`src/rtl/seg7_pkg.sv`:
```
// seg7_pkg
//   Shared constants for the seven-segment display blocks.
//   HEX_PAT  : active-high segment patterns for hex digits 0..F
//              (bit6 = g ... bit0 = a).
//   SEG_OFF  : active-high pattern with every segment dark.
//   pol_mask : XOR mask that turns an active-high pattern into the pin
//              polarity of the board.
package seg7_pkg;

  localparam logic [6:0] SEG_OFF = 7'h00;

  localparam logic [6:0] HEX_PAT [16] = '{
    7'h3F, 7'h06, 7'h5B, 7'h4F, 7'h66, 7'h6D, 7'h7D, 7'h07,
    7'h7F, 7'h6F, 7'h77, 7'h7C, 7'h39, 7'h5E, 7'h79, 7'h71
  };

  // An active-low board wants every bit flipped; an active-high board wants none.
  function automatic logic [6:0] pol_mask(input bit active_low);
    return active_low ? 7'h7F : 7'h00;
  endfunction

endpackage

```
`src/rtl/seg7_hex_enc.sv`:
```
// seg7_hex_enc
//   Combinational nibble-to-segment encoder.
//   Ports:
//     nibble : hex digit to display
//     seg    : segment pattern in board polarity (bit6 = g ... bit0 = a)
module seg7_hex_enc
  import seg7_pkg::*;
#(
  parameter bit SEG_ACTIVE_LOW = 1'b1
) (
  input  logic [3:0] nibble,
  output logic [6:0] seg
);

  assign seg = HEX_PAT[nibble] ^ pol_mask(SEG_ACTIVE_LOW);

endmodule

```
`src/rtl/seg7_scan_driver.sv`:
```
// seg7_scan_driver
//   Time-multiplexed driver for an N-digit seven-segment display. A frame
//   snapshot of value/dp_in is scanned one digit per DIV-cycle slot, with
//   anodes held off for the first GUARD cycles of each slot so the shared
//   segment lines can change without ghosting onto the neighbouring digit.
//   Ports:
//     clk, reset  : clock, synchronous active-high reset
//     value       : packed hex nibbles, nibble 0 is the rightmost digit
//     dp_in       : per-digit decimal point request (1 = lit)
//     blank_lz    : suppress leading zeros (sampled live)
//     enable      : 0 = display dark and scan frozen
//     seg, dp     : shared segment / decimal point lines (registered)
//     an          : per-digit anode enables (registered)
//     frame_tick  : one-cycle pulse when a new snapshot has been taken
module seg7_scan_driver
  import seg7_pkg::*;
#(
  parameter int DIGITS         = 4,
  parameter int DIV            = 50000,
  parameter int GUARD          = 2,
  parameter bit SEG_ACTIVE_LOW = 1'b1,
  parameter bit AN_ACTIVE_LOW  = 1'b1
) (
  input  logic                  clk,
  input  logic                  reset,
  input  logic [4*DIGITS-1:0]   value,
  input  logic [DIGITS-1:0]     dp_in,
  input  logic                  blank_lz,
  input  logic                  enable,
  output logic [6:0]            seg,
  output logic                  dp,
  output logic [DIGITS-1:0]     an,
  output logic                  frame_tick
);

  localparam int CW = (DIV > 1) ? $clog2(DIV) : 1;
  localparam int IW = (DIGITS > 1) ? $clog2(DIGITS) : 1;

  localparam logic [CW-1:0]     CNT_LAST  = CW'(DIV - 1);
  localparam logic [CW-1:0]     CNT_GUARD = CW'(GUARD);
  localparam logic [IW-1:0]     IDX_LAST  = IW'(DIGITS - 1);
  localparam logic [6:0]        SEG_DARK  = SEG_OFF ^ pol_mask(SEG_ACTIVE_LOW);
  localparam logic              DP_DARK   = SEG_ACTIVE_LOW;
  localparam logic [DIGITS-1:0] AN_DARK   = {DIGITS{AN_ACTIVE_LOW}};

  // Scan state and frame snapshot
  logic [CW-1:0]       cnt;
  logic [IW-1:0]       idx;
  logic [4*DIGITS-1:0] snap_val;
  logic [DIGITS-1:0]   snap_dp;

  logic                slot_end;
  logic                frame_end;

  assign slot_end  = enable && (cnt == CNT_LAST);
  assign frame_end = slot_end && (idx == IDX_LAST);

  // Current digit decode
  logic [3:0]        cur_nib;
  logic              cur_dp;
  logic [DIGITS-1:0] lz_mask;
  logic              zero_above;
  logic              blank_cur;
  logic [DIGITS-1:0] an_sel;
  logic [6:0]        enc_seg;
  logic [6:0]        seg_next;
  logic [DIGITS-1:0] an_next;

  always_comb begin
    cur_nib    = snap_val[idx*4 +: 4];
    cur_dp     = snap_dp[idx];

    // lz_mask[i] = 1 when snapshot nibbles DIGITS-1 down to i are all zero.
    lz_mask    = '0;
    zero_above = 1'b1;
    for (int i = DIGITS - 1; i >= 0; i--) begin
      zero_above = zero_above & (snap_val[4*i +: 4] == 4'h0);
      lz_mask[i] = zero_above;
    end

    // Digit 0 always shows, so an all-zero value still reads "0".
    blank_cur  = blank_lz && (idx != '0) && lz_mask[idx];

    an_sel      = '0;
    an_sel[idx] = 1'b1;

    seg_next = blank_cur ? SEG_DARK : enc_seg;
    // Anode stays off during the guard window while seg settles on the new digit.
    an_next  = (cnt >= CNT_GUARD) ? an_sel : '0;
  end

  seg7_hex_enc #(
    .SEG_ACTIVE_LOW (SEG_ACTIVE_LOW)
  ) u_enc (
    .nibble (cur_nib),
    .seg    (enc_seg)
  );

  always_ff @(posedge clk) begin
    if (reset) begin
      cnt        <= '0;
      idx        <= '0;
      snap_val   <= '0;
      snap_dp    <= '0;
      seg        <= SEG_DARK;
      dp         <= DP_DARK;
      an         <= AN_DARK;
      frame_tick <= 1'b0;
    end else begin
      frame_tick <= frame_end;
      if (enable) begin
        if (slot_end) begin
          cnt <= '0;
          idx <= (idx == IDX_LAST) ? '0 : idx + 1'b1;
        end else begin
          cnt <= cnt + 1'b1;
        end
        // Snapshot only at frame end so a frame never mixes old and new digits.
        if (frame_end) begin
          snap_val <= value;
          snap_dp  <= dp_in;
        end
        seg <= seg_next;
        dp  <= cur_dp ^ SEG_ACTIVE_LOW;
        an  <= an_next ^ AN_DARK;
      end else begin
        seg <= SEG_DARK;
        dp  <= DP_DARK;
        an  <= AN_DARK;
      end
    end
  end

endmodule

```
`config.mk`:
```
export PLATFORM = ihp-sg13g2
export DESIGN_NAME = seg7_scan_driver
export DESIGN_NICKNAME = d
export VERILOG_FILES = /design/src/rtl/seg7_pkg.sv /design/src/rtl/seg7_hex_enc.sv /design/src/rtl/seg7_scan_driver.sv
export SDC_FILE = /design/constraint.sdc
export NUM_CORES = 1
export LEC_CHECK = 0
export ABC_AREA = 1
export BUFFER_PORTS_ARGS = -buffer_cell sg13g2_buf_4
export CELL_PAD_IN_SITES_DETAIL_PLACEMENT = 1
export CELL_PAD_IN_SITES_GLOBAL_PLACEMENT = 1
export CORE_ASPECT_RATIO = 1.2
export CORE_MARGIN = 25
export CORE_UTILIZATION = 48
export CTS_CLUSTER_DIAMETER = 120
export CTS_CLUSTER_SIZE = 4
export DETAILED_ROUTE_END_ITERATION = 8
export PLACE_DENSITY = 0.9
export SLEW_MARGIN = 0
export SYNTH_ARGS = -nofsm -noshare
export SYNTH_HDL_FRONTEND = slang
export SYNTH_SLANG_ARGS = --single-unit
```
`constraint.sdc`:
```
create_clock -name clk -period 1.8 [get_ports clk]
set_input_delay 0.09 -clock clk [delete_from_list [all_inputs] [get_ports clk]]
set_output_delay 0.09 -clock clk [all_outputs]
set_load 0.05 [all_outputs]
```
==> impl_metrics.yaml, run 1 <==
route:
  wire_per_inst_microns: 22.6
  ant_nets: 0
  dr.pass1.iters: 4
  drt_iter0_markers: 94
  routed_wl_microns: 9860
  drcViolationCount: 0
  drt-vias-per-instance: 5.38
  vias: 2344
synthesis:
  yosysSeqAreaShare: 0.524
  synth_common_cells: "nand2_1 (93), dfrbpq_1 (51), nor2_1 (42)"
  netlist_area_sq_um: 4770
  synth_cell_type_count: 26
  yosysWarnings: 1
  synthFlopType: "dfrbpq_1"
  yosysTopAreaCell: "dfrbpq_1"
  yosysMostFrequentCell: "nand2_1"
  yosysTopAreaCellShare: 0.524
  synth_seq_cells: 51
  synth_area_leaders: "dfrbpq_1 (52%), nand2_1 (14%), nor2_1 (6.4%)"
  synthesis.instances: 328
  avgSynthCellArea_sq_um: 14.5
sta:
  worstMarginPinSlew_ns: 0.296
  drv_fanout: 0
  rsz0062_at_grt: "false"
  skew_ns: 0.00598
  relSlewSlack: 0.882
  hold_viol_final: 0
  fin_crit_ns: 1.53
  tns_ns: 0
  max_freq_mhz: 655
  hold_ws_ns: 0.0237
  finalMaxSlewViolations: 0
  finalSetupViolCount: 0
  fin_crit_sh: 0.848
global_routing:
  grt_pass1_wl_microns: 15900
  track_usage: 0.0630
  overflow: 0
  grt_pass1_vias: 2522
  antenna_found_initial: 0
  grt_max_degree: 9
clocking:
  cts.clk_slew.worst_paths_ns: 0.05
  root_buffer: "buf_4"
  cts_htree_levels: 3
  clk_path_buf_depth: 2
  cts_tree: "done"
  cts_inserted_buffers: 9
  cts_setup_buffers: 0
  worstSkewPairLatency_ns: 0.24
  cts.sinks: 51
place:
  place.port_buffers: 36
  dp.final_hpwl_microns: 7870
  place_inst: 419
  gp_congestion: 0.503
  place_area_sq_um: 5620
setup_path:
  worstSetupStartpoint: "idx[1]$_SDFFE_PP0P_"
  crit_type: "reg2reg"
  r2r_cells: 8
  endpoint_kind: "flip-flop"
  critPathArrivalTime_ns: 1.64
  crit_path_top_delay_cell: "dfrbpq_1"
  r2r-start: "idx[1]$_SDFFE_PP0P_"
  crit_path_start_kind: "flip-flop"
  crit_fanout: 7
  path_cells: "buf_1, nand2_1, inv_1, nand3_1, inv_2, buf_1, nand2_1, a21oi_1"
  cp_slowest_stage_delay_ns: 0.26
  critPathRequiredTime_ns: 1.91
floorplanning:
  start_util: 0.499
  dieArea_sq_um: 22400
  die_x_microns: 141
  coreArea_sq_um: 9550
  die_y_microns: 159
  nWellTaps: 0
  fp-row-count: 28
  ios: 37
hold_path:
  hp-class: "in2reg"
  holdPathStages: 3
  hp-start: "dp_in[1]"
power:
  p_leak_uw: 0.207
  power_density_nw_per_um2: 353
  ir_worst_vdd_uv: 2970
final_layout:
  finalNetCount: 457
  layout-drive-gt1-share: 0.126
  fin_cells: 436
  utilization: 0.610
  fin_area_sq_um: 5820
  syn2layout_area_growth_pct: 22.2
  diodes: 0
outcome:
  outcome: "finished, final reports clean"
flow_run:
  cap_violations: 0
[cells in the final DEF, fill, tap and decap left out, types with 2 or more instances in the layout]
master         instances
nand2_1               93
dfrbpq_1              51
tiehi                 51
buf_4                 45
nor2_1                42
inv_1                 32
a21oi_1               29
nand3_1               26
buf_1                 15
nor3_1                12
nor2_2                 6
o21ai_1                6
nand4_1                4
nand2b_1               4
and2_1                 3
dlygate4sd3_1          3
nand3b_1               2
nor2b_1                2
a22oi_1                2
nor4_1                 2
[stage by stage]
step	total power (uW)	worst slack, ns
3_5_place_dp	1620	0.310
6_report	2050	0.273
4_1_cts	2070	0.278
5_1_grt	2130	0.128
3_3_place_gp	1620	0.344
2_1_floorplan	1570	0.785
[critical path: cells and delay by family (launching register included)]
| kind | cells | cell delay [ns] |
|---|---|---|
| AO/OA/AOI/OAI | 1 | 0.07 |
| buffers and inverters | 4 | 0.65 |
| flip-flops | 1 | 0.26 |
| AND/OR/NAND/NOR | 3 | 0.42 |
[final cells by class]
class / count / area [sq um]
sequential: 51 / 2500
inverter: 29 / 165
clock buffer: 9 / 131
timing repair buffer: 54 / 680
clock inverter: 5 / 27.2
tie: 51 / 370
multi-input combinational: 237 / 1950
fill: 707 / 3730
[sequential cells by signal, summed over array words and instances, names as in the netlist]
register and cells:
an 4, cnt 16, frame_tick 1, idx 2, dp 1, snap_dp 4
seg 7, snap_val 16
[routing by layer]
layer   track usage  vias to the layer above  routed length [microns]
Metal1            -                     1256                        -
Metal2        0.166                     1058                     5570
Metal3       0.0923                       30                     4050
Metal4      0.00121                        0                      233
Metal5            0                        -                        0
[cells by family (layout without fill, tap and decap cells)]
group,count (synthesis),in the layout,synth area share
and+or+nand+nor,199,199,0.336
DFF,51,51,0.524
buffers and inverters,39,97,0.0647
AOI/OAI and AO/OA,38,38,0.0738
other,1,51,0.00152
[timing repair]
item / 4_1_cts / 5_1_grt
endpoints found under the setup margin: 0 / 0
endpoints found under the hold margin: 3 / 2
resized for setup: 0 / 0
hold buffers: 1 / 2
[power by group]
group / switching, uW / internal (uW)
clock: 257 / 193
combinational: 50.6 / 41.2
sequential: 3.42 / 1510
[path summary, 6_finish.rpt]
kind | end | slack [ns]
max | snap_val[2]$_SDFFE_PP0P_ | 0.27
min | snap_dp[1]$_SDFFE_PP0P_ | 0.02
max reg2reg | snap_val[2]$_SDFFE_PP0P_ | 0.27
min reg2reg | cnt[13]$_SDFFE_PP0P_ | 0.31
No activity file was read; power rests on OpenSTA's default activity.
==> inputs of run 2 (changes only) <==
--- a/config.mk
+++ b/config.mk
@@ -5,17 +5,17 @@
 export SDC_FILE = /design/constraint.sdc
 export NUM_CORES = 1
 export LEC_CHECK = 0
-export ABC_AREA = 1
+export ABC_AREA = 0
 export BUFFER_PORTS_ARGS = -buffer_cell sg13g2_buf_4
 export CELL_PAD_IN_SITES_DETAIL_PLACEMENT = 1
 export CELL_PAD_IN_SITES_GLOBAL_PLACEMENT = 1
 export CORE_ASPECT_RATIO = 1.2
 export CORE_MARGIN = 25
-export CORE_UTILIZATION = 48
+export CORE_UTILIZATION = 42
 export CTS_CLUSTER_DIAMETER = 120
 export CTS_CLUSTER_SIZE = 4
 export DETAILED_ROUTE_END_ITERATION = 8
-export PLACE_DENSITY = 0.9
+export PLACE_DENSITY = 0.81
 export SLEW_MARGIN = 0
 export SYNTH_ARGS = -nofsm -noshare
 export SYNTH_HDL_FRONTEND = slang
==> constraint.sdc (replaced) <==
create_clock -name clk -period 1.3 [get_ports clk]
set_input_delay 0.065 -clock clk [delete_from_list [all_inputs] [get_ports clk]]
set_output_delay 0.065 -clock clk [all_outputs]
set_load 0.05 [all_outputs]
==> run 2 against run 1 <==
Critical endpoint is now snap_val[15]$_SDFFE_PP0P_. Clock power up 44%. Sequential share of layout area down 0.84 points. Non-clock buffer count up 23.
==> impl_metrics.yaml, run 2 <==
sta:
  finalMaxSlewViolations: 0
  tns_ns: 0
  worst_slack_ns: 0.00365
  worstMarginPinSlew_ns: 0.256
  rsz0062_at_grt: "true"
  fin_crit_ns: 1.30
  fin_crit_sh: 0.997
  max_freq_mhz: 771
  drv_fanout: 0
  skew_ns: 0.0107
  finalSetupViolCount: 0
  relSlewSlack: 0.898
  hold_viol_final: 0
  hold_ws_ns: 0.0312
route:
  drt_iter0_markers: 113
  routed_wl_microns: 8750
  drcViolationCount: 0
  wl_metal3_microns: 3060
  wire_per_inst_microns: 23.8
  top_layer_used: "Metal4"
  metal4_length_microns: 145
  vias: 1896
  dr.pass1.iters: 4
  wl_metal2_microns: 5540
  drt-vias-per-instance: 5.15
  ant_nets: 0
synthesis:
  avgSynthCellArea_sq_um: 19.3
  synth_cell_type_count: 29
  yosysTopAreaCellShare: 0.548
  synth_common_cells: "dfrbpq_1 (51), nor2_1 (24), nor2b_1 (23)"
  yosysTopAreaCell: "dfrbpq_1"
  yosysSeqAreaShare: 0.548
  synthesis.instances: 236
  synth_seq_cells: 51
  yosysMostFrequentCell: "dfrbpq_1"
  yosysWarnings: 1
  synthFlopType: "dfrbpq_1"
  netlist_area_sq_um: 4560
  synth_area_leaders: "dfrbpq_1 (55%), mux2_1 (4.8%), nor2b_1 (4.6%)"
outcome:
  outcome: "finished, final reports clean"
place:
  gp_congestion: 0.486
  place_inst: 338
  post-place-ws_ns: 0.0129
  place.port_buffers: 36
  dp.final_hpwl_microns: 6920
setup_path:
  crit_type: "reg2reg"
  crit_path_top_delay_cell: "dfrbpq_2"
  path_delay_family: "simple AND/OR/NAND/NOR gates"
  path_cells: "and4_2, nand4_1, nor3_2, buf_8, buf_2, mux2_2, nor2b_1"
  critPathArrivalTime_ns: 1.42
  crit_path_start_kind: "flip-flop"
  cp_slowest_stage_delay_ns: 0.22
  endpoint_kind: "flip-flop"
  crit_fanout: 5
  critPathRequiredTime_ns: 1.42
  path_buf_inv: 2
power:
  switching_share: 0.153
  p_leak_uw: 0.272
  pwr-share-seq: 0.728
  p_comb_frac: 0.046
  power.total_uw: 2880
  internal-power_uw: 2440
  switchingPower_uw: 440
  power_density_nw_per_um2: 484
  p_clk_frac: 0.225
  ir_worst_vdd_uv: 2450
floorplanning:
  fp-row-count: 29
  coreArea_sq_um: 10400
  start_util: 0.440
  nWellTaps: 0
  dieArea_sq_um: 23800
  die_y_microns: 164
  die_x_microns: 145
  ios: 37
global_routing:
  overflow: 0
  grt_max_degree: 9
  grt_pass1_vias: 2014
  grt_pass1_wl_microns: 13800
  antenna_found_initial: 0
  track_usage: 0.0523
hold_path:
  hp-class: "in2reg"
clocking:
  cts_tree: "done"
  clk_path_buf_depth: 2
  worstSkewPairLatency_ns: 0.24
  cts.clk_slew.worst_paths_ns: 0.06
  root_buffer: "buf_4"
  cts.sinks: 51
  cts_inserted_buffers: 9
  cts_htree_levels: 3
final_layout:
  finalNetCount: 387
  final_cell_mix: "tiehi (51), dfrbpq_1 (48), buf_4 (45)"
  syn2layout_area_growth_pct: 30.5
  diodes: 0
  reg_top3: "cnt: 16 flops, snap_val: 16 flops, seg: 7 flops"
  layout_commonest_cell: "tiehi"
  fin_cells: 368
  layout-drive-gt1-share: 0.177
flow_run:
  cap_violations: 0
[run 2: cell types whose count changed in the layout (fill, tap and decap cells not counted), moves of 18 or more]
cell,previous run,this run
a21oi_1,29,6
nor2b_1,2,22
inv_1,32,9
nand2_1,93,20
nor2_1,42,24
[run 2: cells by family after synthesis]
logic type / after synthesis / synth area share
DFF: 51 / 0.548
AOI/OAI and AO/OA: 12 / 0.0243
and+or+nand+nor: 117 / 0.228
other: 1 / 0.00159
muxes: 22 / 0.111
buffers and inverters: 15 / 0.0298
xor gates and xnor gates: 18 / 0.0573
[run 2: worst reg2reg max path, delay by kind of cell, from the launching register on]
kind / cells / stage delay, ns
buffers and inverters: 2 / 0.21
DFF: 1 / 0.22
muxes: 1 / 0.18
and+or+nand+nor: 4 / 0.58
[run 2: metal layers]
metal   up-vias  track usage
Metal2      807        0.155
Metal4        0     0.000975
Metal5        -            0
Metal3       31       0.0652
Metal1     1058            -
[run 2: final cells by class]
type / count / area [sq um]
clock buffers: 11 / 145
clock inverters: 5 / 27.2
fillers: 683 / 4410
inverters: 4 / 21.8
multi-input cells: 169 / 1940
flip-flops and latches: 51 / 2500
tie cells: 51 / 370
repair buffers: 77 / 943
[run 2: power by group through the flow]
stage	clock network, uW	logic, uW	registers (uW)
final	649	132	2100
after global routing	741	147	2090
after CTS	668	127	2100
after detailed placement	0	117	2130
after global placement	0	117	2130
after floorplan	0	38.8	2140
[run 2: stage by stage]
step	util	area, sq um
floorplan	-	4930
global placement	0.537	5570
detailed placement	0.537	5570
CTS	0.562	5820
global route	0.574	5950
finish	0.574	5950
[run 2: worst paths after layout]
path | startpoint | endpoint | slack [ns] | cells after the start
setup reg to reg | cnt[1]$_SDFFE_PP0P_ | snap_val[15]$_SDFFE_PP0P_ | 0.004 | 7
setup / recovery | cnt[1]$_SDFFE_PP0P_ | snap_val[15]$_SDFFE_PP0P_ | 0.004 | 7
hold reg to reg | snap_dp[2]$_SDFFE_PP0P_ | snap_dp[2]$_SDFFE_PP0P_ | 0.32 | 2
hold / removal | enable | cnt[0]$_SDFFE_PP0P_ | 0.03 | 3
[run 2: repair_timing]
item | in CTS | in global routing
setup buffers | 0 | 9
hold endpoints to repair | 8 | 0
setup endpoints to repair | 0 | 21
gates resized for setup | 0 | 9
hold buffers | 5 | 0
